File: src/rtl/multibyte_add_sequencer.sv
`default_nettype none
// +--------------------------------------------------------------------------+
// | Module   : multibyte_add_sequencer                                       |
// | Purpose  : Feeds two NBYTES-wide operands to an external 8-bit ripple    |
// |            adder one byte per cycle, LSB first. Each byte's carry-out    |
// |            becomes the next byte's carry-in. The assembled sum, final    |
// |            carry and signed overflow are returned over valid/ready.      |
// | Ports    : clk, rst_n (async, active-low)                                |
// |            In_Valid/In_Ready, Op_A, Op_B, Cin_In   - operand handshake   |
// |            Adder_A/B/Cin0/Enable (enable active-low) - to the adder      |
// |            Adder_Sum, Adder_Cout8                  - from the adder      |
// |            Out_Valid/Out_Ready, Result, Cout_Out, Overflow - result      |
// | Options  : SUBTRACT_EN adds the Op_Sub input; when it is set the         |
// |            sequencer computes A - B (B inverted, carry-in forced to 1).  |
// | Revision : 1.0 - initial release                                         |
// +--------------------------------------------------------------------------+
module multibyte_add_sequencer #(
  parameter int NBYTES = 4
) (
  input  logic                clk,
  input  logic                rst_n,
  input  logic                In_Valid,
  output logic                In_Ready,
  input  logic [8*NBYTES-1:0] Op_A,
  input  logic [8*NBYTES-1:0] Op_B,
  input  logic                Cin_In,
`ifdef SUBTRACT_EN
  input  logic                Op_Sub,
`endif
  output logic [7:0]          Adder_A,
  output logic [7:0]          Adder_B,
  output logic                Adder_Cin0,
  output logic                Adder_Enable,
  input  logic [7:0]          Adder_Sum,
  input  logic                Adder_Cout8,
  output logic                Out_Valid,
  input  logic                Out_Ready,
  output logic [8*NBYTES-1:0] Result,
  output logic                Cout_Out,
  output logic                Overflow
);

  localparam int W     = 8 * NBYTES;
  localparam int IDX_W = $clog2(NBYTES);

  localparam logic [IDX_W-1:0] c_last_idx = IDX_W'(NBYTES - 1);

  typedef enum logic [1:0] {
    S_IDLE = 2'd0,
    S_ADD  = 2'd1,
    S_DONE = 2'd2
  } state_t;

  state_t             r_state;
  state_t             w_next_state;

  logic [W-1:0]       r_op_a;
  logic [W-1:0]       r_op_b;
  logic               r_carry;
  logic [IDX_W-1:0]   r_idx;
  logic [W-1:0]       r_result;
  logic               r_cout;
  logic               r_ovf;

  logic               w_sub;
  logic               w_accept;
  logic               w_last;
  logic [IDX_W+2:0]   w_bit_base;
  logic [7:0]         w_byte_a;
  logic [7:0]         w_byte_b;
  logic               w_a_msb;
  logic               w_b_msb;

`ifdef SUBTRACT_EN
  logic               r_sub;
  assign w_sub = r_sub;
`else
  assign w_sub = 1'b0;
`endif

  // Byte index scaled to a bit offset; width is exactly what addresses W bits.
  assign w_bit_base = {r_idx, 3'b000};
  assign w_byte_a   = r_op_a[w_bit_base +: 8];
  // Subtraction is A + ~B + 1: invert every B byte, carry seeded with 1.
  assign w_byte_b   = r_op_b[w_bit_base +: 8] ^ {8{w_sub}};
  assign w_last     = (r_idx == c_last_idx);
  assign w_accept   = (r_state == S_IDLE) && In_Valid;

  // Overflow is judged on the operand actually fed to the adder, so the
  // B sign bit is inverted for subtraction.
  assign w_a_msb    = r_op_a[W-1];
  assign w_b_msb    = r_op_b[W-1] ^ w_sub;

  // State register
  always_ff @(posedge clk or negedge rst_n) begin
    if (!rst_n) begin
      r_state <= S_IDLE;
    end else begin
      r_state <= w_next_state;
    end
  end

  // Next state and handshake/adder outputs
  always_comb begin
    w_next_state = r_state;
    In_Ready     = 1'b0;
    Out_Valid    = 1'b0;
    Adder_Enable = 1'b1;
    Adder_A      = 8'h00;
    Adder_B      = 8'h00;
    Adder_Cin0   = 1'b0;
    case (r_state)
      S_IDLE: begin
        In_Ready = 1'b1;
        if (In_Valid) begin
          w_next_state = S_ADD;
        end
      end
      S_ADD: begin
        Adder_Enable = 1'b0;
        Adder_A      = w_byte_a;
        Adder_B      = w_byte_b;
        Adder_Cin0   = r_carry;
        if (w_last) begin
          w_next_state = S_DONE;
        end
      end
      S_DONE: begin
        Out_Valid = 1'b1;
        if (Out_Ready) begin
          w_next_state = S_IDLE;
        end
      end
      default: begin
        w_next_state = S_IDLE;
      end
    endcase
  end

  // Operand capture and byte-serial accumulation
  always_ff @(posedge clk or negedge rst_n) begin
    if (!rst_n) begin
      r_op_a   <= '0;
      r_op_b   <= '0;
      r_carry  <= 1'b0;
      r_idx    <= '0;
      r_result <= '0;
      r_cout   <= 1'b0;
      r_ovf    <= 1'b0;
`ifdef SUBTRACT_EN
      r_sub    <= 1'b0;
`endif
    end else if (w_accept) begin
      r_op_a  <= Op_A;
      r_op_b  <= Op_B;
      r_idx   <= '0;
`ifdef SUBTRACT_EN
      r_sub   <= Op_Sub;
      r_carry <= Op_Sub | Cin_In;
      if (Op_Sub) begin
        r_carry <= 1'b1;
      end else begin
        r_carry <= Cin_In;
      end
`else
      r_carry <= Cin_In;
`endif
    end else if (r_state == S_ADD) begin
      // Adder_Sum is only trusted here, where the adder is enabled.
      r_result[w_bit_base +: 8] <= Adder_Sum;
      r_carry                   <= Adder_Cout8;
      if (w_last) begin
        r_idx  <= '0;
        r_cout <= Adder_Cout8;
        r_ovf  <= (w_a_msb == w_b_msb) && (Adder_Sum[7] != w_a_msb);
      end else begin
        r_idx  <= r_idx + IDX_W'(1);
      end
    end
  end

  assign Result   = r_result;
  assign Cout_Out = r_cout;
  assign Overflow = r_ovf;

endmodule
`default_nettype wire

File: config.mk
export PLATFORM = ihp-sg13g2
export DESIGN_NAME = multibyte_add_sequencer
export DESIGN_NICKNAME = d
export VERILOG_FILES = /design/src/rtl/multibyte_add_sequencer.sv
export SDC_FILE = /design/constraint.sdc
export NUM_CORES = 1
export LEC_CHECK = 0
export BUFFER_PORTS_ARGS = -buffer_cell sg13g2_buf_2
export CAP_MARGIN = 40
export CELL_PAD_IN_SITES_DETAIL_PLACEMENT = 1
export CELL_PAD_IN_SITES_GLOBAL_PLACEMENT = 1
export CORE_MARGIN = 24
export CORE_UTILIZATION = 30
export DETAILED_ROUTE_END_ITERATION = 10
export GPL_TIMING_DRIVEN = 0
export PLACE_DENSITY = 0.59
export SETUP_SLACK_MARGIN = 0.15
export SLEW_MARGIN = 25
export SYNTH_ARGS = -nofsm -noshare
export SYNTH_HDL_FRONTEND = slang
export SYNTH_SLANG_ARGS = --single-unit
File: constraint.sdc
create_clock -name clk -period 1.3 [get_ports clk]
set_input_delay 0.065 -clock clk [delete_from_list [all_inputs] [get_ports clk]]
set_output_delay 0.065 -clock clk [all_outputs]
set_load 0.01 [all_outputs]
==> impl_metrics.py, run 1 <==
metrics = {
    "outcome": {
        "status": "finished with violations",
        "violations": "fanout limit",
    },
    "worst_setup_path": {
        "crit_arrival_ps": 1110,
        "r2r_slack_ps": 170,
        "worstReg2RegEnd": "r_op_b[5]",
        "r2r_start": "r_state[0]",
        "path_max_fanout": 8,
        "critPathRequiredTime_ps": 1240,
        "end_kind": "output pin",
        "critPathKind": "reg2out",
        "cp-start-kind": "flop",
        "r2r_cells": 7,
    },
    "floorplanning": {
        "io_pins": 132,
        "std_cell_rows": 42,
        "initial_core_util": 0.311,
        "die-area_um2": 45000,
        "core_area_um2": 26000,
        "die_h_um": 212,
        "die_width_um": 212,
        "taps": 0,
    },
    "worst_hold_path": {
        "hold_end": "r_carry",
        "hold_start": "In_Valid",
        "min_path_type": "in2reg",
        "min_path_cells": 4,
    },
    "drt": {
        "drcViolationCount": 0,
        "drt-initial-drc-count": 115,
        "via_count": 3196,
        "routed_wl_mm": 20.8,
        "wl_per_cell_um": 37.4,
        "dr.pass1.iters": 4,
        "postRouteAntennaNets": 0,
        "drt-vias-per-instance": 5.73,
    },
    "final_layout": {
        "nNetsFinal": 629,
        "multiInputGateArea_um2": 2790,
        "finish.utilization": 0.475,
        "finalInstanceArea_um2": 12400,
        "final_common_cell": "buf_2",
        "drive_above_1_share": 0.351,
        "areaGrowthSynthToFinish_pct": 52.8,
        "num-fill-cells": 1541,
        "diodes": 0,
        "seqCellArea_um2": 5050,
        "layout_common_cells": "buf_2, dfrbpq_1, mux2_1",
    },
    "global_route": {
        "grt_pass1_wl_mm": 30.5,
        "grt_usage": 0.0625,
        "grt_pass1_vias": 3765,
        "grt_max_degree": 17,
        "antenna_found_initial": 0,
        "grt_overflow": 0,
    },
    "yosys": {
        "synth_area_um2": 8080,
        "synth_fp_nets": 357,
        "muxShareOfSynthArea": 0.293,
        "synth_seq_cells": 103,
        "synth_simple_gate_area_frac": 0.0435,
        "synth_cells": 279,
        "avgSynthCellArea_um2": 29.0,
        "yosys_warnings": 1,
        "yosysSeqAreaShare": 0.624,
        "synth-compound-area-share": 0.00830,
        "synthXorXnorAreaFrac": 0,
        "yosysUniqueCellTypes": 23,
        "synth_comb_area_leader": "multiplexers",
    },
    "placed_design": {
        "place_area_um2": 9500,
        "dp_hpwl_mm": 15.4,
        "gp_congestion": 0.555,
        "io_buffers": 131,
    },
    "sta": {
        "setup_violations": 0,
        "hold_viol": 0,
        "slew_headroom": 0.895,
        "period_needed_ps": 1170,
        "rsz0062_at_grt": "yes",
        "drv_fanout": 1,
        "tightest_slew_ps": 263,
        "slew_violations": 0,
        "fmaxAchievable_ghz": 0.853,
        "skew_ps": 1.33,
        "period_share": 0.902,
    },
    "clock_tree": {
        "cts_tree": "built",
        "cts_buffers": 17,
        "ctsHtreeMaxLevel": 4,
        "cts_buffer_depth": 2,
        "clock_sinks": 103,
        "clock_latency_ps": 300,
        "root_buffer": "buf_8",
        "clkTransAtPathRegs_ps": 30,
    },
    "power": {
        "p_per_area_nw_per_um2": 1260,
        "finalPower_uw": 15600,
        "p_leak_uw": 0.948,
        "peakVddDrop_uv": 9270,
    },
    "job": {
        "maxCapViolations": 0,
    },
}
-- through the flow --
step,hold slack (ps),setup slack [ps],setup TNS [ps],cells
2_1_floorplan,162,347,0,279
3_3_place_gp,254,-315,-29780,410
3_5_place_dp,256,-471,-16840,442
4_1_cts,46.1,72.8,0,550
5_1_grt,55.6,53.8,0,558
6_report,60.0,127,0,558
-- how the worst max path moves through the flow --
stage	end	from	depth (start not counted)	slack, ps
2_1_floorplan	r_op_b[24]	r_state[1]	6	350
6_report	Adder_B[0]	r_idx[0]	6	130
4_1_cts	Result[2]	r_state[0]	5	70
5_1_grt	Adder_A[0]	r_idx[0]	6	50
3_5_place_dp	r_op_b[29]	r_state[1]	8	-470
3_3_place_gp	Result[9]	rst_n	1	-320
-- cells in the mapped netlist --
| cell | number | area share |
|---|---|---|
| nor2b_2 | 1 | 0.0016 |
| inv_1 | 1 | 0.00067 |
| buf_2 | 7 | 0.0079 |
| mux2_1 | 97 | 0.22 |
| nor2b_1 | 2 | 0.0022 |
| a22oi_1 | 2 | 0.0027 |
| buf_4 | 2 | 0.0036 |
| nand2_1 | 2 | 0.0018 |
| nor2_1 | 3 | 0.0027 |
| nand2_2 | 1 | 0.0013 |
| buf_8 | 5 | 0.015 |
| inv_4 | 1 | 0.0013 |
| nor3_2 | 2 | 0.0040 |
| dfrbpq_1 | 103 | 0.62 |
| and2_1 | 18 | 0.020 |
| buf_1 | 3 | 0.0027 |
| nand3_1 | 2 | 0.0022 |
| nor2_2 | 1 | 0.0013 |
| or2_1 | 1 | 0.0011 |
| and3_1 | 1 | 0.0016 |
| mux4_1 | 16 | 0.075 |
| a21oi_1 | 5 | 0.0056 |
| nand2b_1 | 3 | 0.0034 |
-- where the power goes --
part | switching [uW] | internal (uW) | total, uW
sequential | 542 | 6510 | 7050
clock | 967 | 1860 | 2830
combinational | 2030 | 3710 | 5730
total | 3540 | 12100 | 15600
-- flip-flops by register name (all words and copies together) (netlist names) --
| signal | count |
|---|---|
| Result | 32 |
| r_op_a | 32 |
| r_op_b | 32 |
| r_idx | 2 |
| r_state | 2 |
| Cout_Out | 1 |
| Overflow | 1 |
| r_carry | 1 |
-- layer usage --
layer / wire (um) / part of all wire / vias to the layer above / track usage
Metal5: 0 / 0 / - / 0
Metal4: 72 / 0.0035 / 0 / 0
Metal3: 9730 / 0.47 / 14 / 0.105
Metal1: - / - / 1668 / -
Metal2: 11000 / 0.53 / 1514 / 0.150
-- area by class of cell --
cell class                 count  share of cell area
clock buffer                  17              0.0607
multi-input combinational    157               0.226
sequential                   103               0.409
timing repair buffer         253               0.259
clock inverter                 9             0.00397
buffer                        17              0.0395
inverter                       2             0.00132
-- timing repair --
item	4_1_cts	5_1_grt
hold endpoints to repair	99	0
gates resized for setup	58	20
pin swaps	7	12
endpoints found under the setup margin	100	77
hold buffers	75	0
setup buffers	7	8
-- cells by family (layout without fill, tap and decap cells) --
| kind of cell | Yosys count | after routing |
|---|---|---|
| compound gates | 7 | 7 |
| flops | 103 | 103 |
| buf+inv | 19 | 298 |
| simple gates | 37 | 37 |
| mux | 113 | 113 |
-- worst max-delay path, cell delays in order, from the launching register on --
cell and delay (ps):
dfrbpq_2 190, buf_8 80, buf_16 70, buf_16 80, mux4_1 220, and2_1 90
buf_2 90
Note: power is estimated with default switching activity, not from simulation.
==> run 2: changes to the inputs <==
PLACE_DENSITY = 0.62   (was 0.59)
clock period = 1 ns   (was 1.3 ns; I/O delays follow)
==> impl_metrics.py, run 2 (same netlist as run 1, synthesis figures left out) <==
metrics = {
    "worst_setup_path": {
        "worstReg2RegEnd": "Result[28]",
        "r2r_cells": 8,
        "path_buf_inv": 4,
        "critPathRequiredTime_ps": 950,
        "r2r_slack_ps": -160,
        "worst_path_dominant_cell_family": "buffers and inverters",
        "critPathKind": "reg2out",
        "end_kind": "output pin",
        "cpPeakStageDelay_ps": 220,
        "crit_arrival_ps": 1120,
        "r2r_start": "r_state[0]",
        "crit_top_cell": "buf_8",
        "cp_slowest_cell": "mux4_1",
        "worstPathCellList": "buf_8 -> buf_8 -> buf_16 -> mux4_1 -> and2_1 -> buf_8",
        "cp.depth": 6,
        "path_max_fanout": 8,
        "cp-start-kind": "flop",
    },
    "drt": {
        "dr_wl_metal4_um": 168,
        "postRouteAntennaNets": 0,
        "via_count": 3353,
        "top_layer": "Metal4",
        "drcViolationCount": 0,
        "drt-metal2-wl_mm": 11.9,
        "dr.pass1.iters": 4,
        "routed_wl_mm": 22.1,
        "drt-vias-per-instance": 5.68,
        "wl_per_cell_um": 37.4,
        "dr_wl_metal3_mm": 10.1,
        "drt-initial-drc-count": 110,
    },
    "floorplanning": {
        "die-area_um2": 45000,
        "initial_core_util": 0.311,
        "io_pins": 132,
        "taps": 0,
        "core_area_um2": 26000,
        "die_h_um": 212,
        "std_cell_rows": 42,
        "die_width_um": 212,
    },
    "final_layout": {
        "drive_above_1_share": 0.385,
        "finalInstanceArea_um2": 13300,
        "areaGrowthSynthToFinish_pct": 64.2,
        "final_common_cell": "buf_2",
        "layout_common_cells": "buf_2, dfrbpq_1, mux2_1",
        "nNetsFinal": 655,
        "diodes": 0,
    },
    "clock_tree": {
        "clock_latency_ps": 300,
        "ctsHtreeMaxLevel": 4,
        "clock_sinks": 103,
        "cts_buffer_depth": 2,
        "clkTransAtPathRegs_ps": 30,
        "cts_buffers": 17,
        "root_buffer": "buf_8",
        "cts_tree": "built",
    },
    "sta": {
        "worst_slack_ps": -174,
        "setup_tns_ps": -11900,
        "fmaxAchievable_ghz": 0.852,
        "hold_viol": 0,
        "slew_violations": 0,
        "setup_violations": 116,
        "period_needed_ps": 1170,
        "slew_headroom": 0.900,
        "skew_ps": 4.47,
        "drv_fanout": 1,
        "tightest_slew_ps": 252,
        "period_share": 1.17,
        "rsz0062_at_grt": "yes",
        "holdWs_ps": 99.2,
    },
    "worst_hold_path": {
        "hold_start": "In_Valid",
        "min_path_cells": 4,
        "hold_end": "r_idx[1]",
        "min_path_type": "in2reg",
    },
    "global_route": {
        "grt_pass1_wl_mm": 31.7,
        "grt_usage": 0.0656,
        "grt_pass1_vias": 3825,
        "grt_overflow": 0,
        "antenna_found_initial": 0,
        "grt_max_degree": 17,
    },
    "power": {
        "p_leak_uw": 0.910,
        "finalPower_uw": 21900,
        "peakVddDrop_uv": 15800,
        "p_per_area_nw_per_um2": 1650,
    },
    "placed_design": {
        "io_buffers": 131,
        "place_area_um2": 9660,
        "dp_hpwl_mm": 15.6,
        "gp_congestion": 0.571,
    },
    "job": {
        "maxCapViolations": 0,
    },
    "outcome": {
        "status": "finished with violations",
        "violations": "fanout limit, setup timing",
    },
}
==> run 2: changes by cell type in the layout (fill, tap and decap cells not counted), sizes merged <==
cell / before / now
buf: 212 / 244
==> run 2: how the worst max path moves through the flow <==
stage,start,endpoint
after floorplan,r_state[0],Result[0]
after global placement,rst_n,r_op_b[22]
after detailed placement,r_state[0],r_op_a[22]
after global routing,r_idx[1],Adder_A[0]
after CTS,r_idx[0],Adder_A[0]
final,r_idx[0],Adder_A[1]
==> run 2: metal layers <==
layer	track usage	vias up
Metal1	-	1728
Metal2	0.160	1597
Metal3	0.107	28
Metal4	0.000585	0
Metal5	0	-
==> run 2: worst reg2reg max path, stage delays in order (launching register included) <==
cell and delay (ps):
dfrbpq_2 180, nor2b_2 140, buf_1 90, buf_1 60, buf_2 90, and3_2 160
buf_8 90, buf_16 80, mux2_1 160
==> run 2: timing repair <==
item	in CTS	in global routing
endpoints found under the hold margin	99	0
pin swaps	17	8
setup buffers	35	8
resized for setup	96	24
hold buffers	75	0
endpoints found under the setup margin	126	131
==> run 2: layout make-up <==
cell class	instances	area (um^2)
timing repair buffer	279	3970
clock buffer	23	793
multi-input combinational	157	2820
buffer	17	568
inverter	2	16.3
fill	1488	12700
clock inverter	9	49.0
sequential	103	5050
==> run 2: through the flow <==
step                worst slack, ps  utilization  cells
CTS                            -192        0.501    582
global route                   -249        0.511    590
global placement               -604        0.363    410
floorplan                      54.7            -    279
finish                         -174        0.511    590
detailed placement             -833        0.372    440
==> run 2: report_power, final <==
group	internal, uW	switching (uW)
sequential	8460	716
combinational	6020	3000
clock	2490	1260
==> run 3: changes to the inputs <==
CORE_UTILIZATION = 40   (was 30)
PLACE_DENSITY = 0.78   (was 0.62)
==> impl_metrics.py, run 3 (same netlist as run 1, synthesis figures left out) <==
metrics = {
    "power": {
        "p_leak_uw": 0.491,
        "p_comb_frac": 0.403,
        "switchingPower_uw": 5100,
        "p_sw_frac": 0.234,
        "peakVddDrop_uv": 37700,
        "seqPwrFrac": 0.424,
        "clkPwrFrac": 0.173,
        "intPower_uw": 16700,
        "p_per_area_nw_per_um2": 1650,
    },
    "placed_design": {
        "place_inst": 442,
        "gp_congestion": 0.557,
        "io_buffers": 131,
        "dp_hpwl_mm": 14.7,
    },
    "final_layout": {
        "areaGrowthSynthToFinish_pct": 63.2,
        "nNetsFinal": 653,
        "final_common_cell": "buf_2",
        "finish.utilization": 0.682,
        "diodes": 0,
        "final_cells": 588,
        "layout_common_cells": "buf_2, dfrbpq_1, mux2_1",
        "drive_above_1_share": 0.378,
    },
    "global_route": {
        "grt_max_degree": 17,
        "grt_pass1_vias": 3839,
        "grt_overflow": 0,
        "antenna_found_initial": 0,
        "grt_usage": 0.0813,
        "grt_pass1_wl_mm": 32.1,
    },
    "worst_setup_path": {
        "r2r_cells": 9,
        "crit_arrival_ps": 1140,
        "cp-start-kind": "flop",
        "end_kind": "output pin",
        "critPathKind": "reg2out",
        "r2r_start": "r_state[0]",
        "r2r_slack_ps": -150,
        "critPathRequiredTime_ps": 950,
        "path_max_fanout": 8,
        "worstReg2RegEnd": "r_op_a[10]",
        "crit_path_start": "r_idx[0]",
    },
    "drt": {
        "drcViolationCount": 0,
        "routed_wl_mm": 22.6,
        "dr.pass1.iters": 4,
        "postRouteAntennaNets": 0,
        "wl_per_cell_um": 38.4,
        "dr_wl_metal3_mm": 9.69,
        "dr_wl_metal4_um": 101,
        "drt-metal2-wl_mm": 12.8,
        "drt-vias-per-instance": 5.75,
        "via_count": 3379,
        "drt-initial-drc-count": 161,
    },
    "floorplanning": {
        "die_h_um": 190,
        "core_area_um2": 19300,
        "io_pins": 132,
        "std_cell_rows": 36,
        "initial_core_util": 0.418,
        "die_width_um": 190,
        "die-area_um2": 36200,
        "taps": 0,
    },
    "clock_tree": {
        "cts_tree": "built",
        "clock_sinks": 103,
        "clock_latency_ps": 290,
        "clkTransAtPathRegs_ps": 30,
        "root_buffer": "buf_8",
        "cts_buffer_depth": 2,
        "cts_buffers": 17,
        "ctsHtreeMaxLevel": 4,
    },
    "sta": {
        "fmaxAchievable_ghz": 0.838,
        "tightest_slew_ps": 241,
        "worst_slack_ps": -193,
        "setup_violations": 119,
        "rsz0062_at_grt": "yes",
        "slew_headroom": 0.904,
        "slew_violations": 0,
        "drv_fanout": 1,
        "period_needed_ps": 1190,
        "skew_ps": 3.55,
        "hold_viol": 0,
        "period_share": 1.19,
    },
    "worst_hold_path": {
        "hold_end": "r_idx[1]",
        "hold_start": "In_Valid",
        "min_path_type": "in2reg",
        "min_path_cells": 4,
    },
    "outcome": {
        "violations": "fanout limit, setup timing",
        "status": "finished with violations",
    },
    "job": {
        "maxCapViolations": 0,
    },
}
==> run 3: changes by cell type in the layout (fill, tap and decap cells not counted), sizes merged <==
cell,change
buf,-2
==> run 3: per-layer routing <==
metal   track usage  share of wire
Metal4     0.000369         0.0045
Metal5            0        0.00058
Metal2        0.205           0.57
Metal3        0.128           0.43
==> run 3: critical path, cell delays in order (launching register included) <==
cell      delay [ps]
dfrbpq_2         190
buf_8             80
buf_16            70
buf_16            80
mux4_1           230
and2_1           100
buf_2             90
==> run 3: worst max path at each step <==
stage	cells after the start	to
floorplan	4	Result[0]
global placement	1	Result[21]
detailed placement	8	r_op_a[2]
CTS	6	Adder_B[4]
global route	6	Adder_B[2]
finish	6	Adder_B[2]
==> run 3: power groups by stage <==
stage               logic (uW)  clock network (uW)  registers, uW
finish                    8790                3770           9260
global route              9300                3990           9440
CTS                       8030                3820           9210
detailed placement        6130                   0           9240
global placement          5870                   0           9170
floorplan                 3950                   0           9120
==> run 3: what timing repair did <==
action,4_1_cts,5_1_grt
endpoints found under the hold margin,96,0
resized for setup,77,38
hold buffers,75,0
pin swaps,20,6
setup buffers,25,14
endpoints found under the setup margin,115,123
==> run 3: metrics by stage <==
step | hold WS (ps) | setup WS (ps) | cell area [um^2] | TNS (ps) | total power (uW)
final | 49.6 | -193 | 13200 | -11610 | 21800
after global routing | 23.7 | -277 | 13200 | -19280 | 22700
after CTS | 50.3 | -191 | 12800 | -6090 | 21100
after detailed placement | 241 | -716 | 9680 | -37460 | 15400
after global placement | 238 | -547 | 9450 | -57050 | 15000
after floorplan | 147 | 54.7 | 8260 | 0 | 13100
==> run 3: cell type report <==
class                   instances  area, um^2
flip-flops and latches        103        5050
fillers                       979        6140
clock inverters                 9        49.0
plain buffers                  17         564
multi-input cells             157        2820
clock buffers                  23         793
inverters                       2        23.6
repair buffers                277        3890
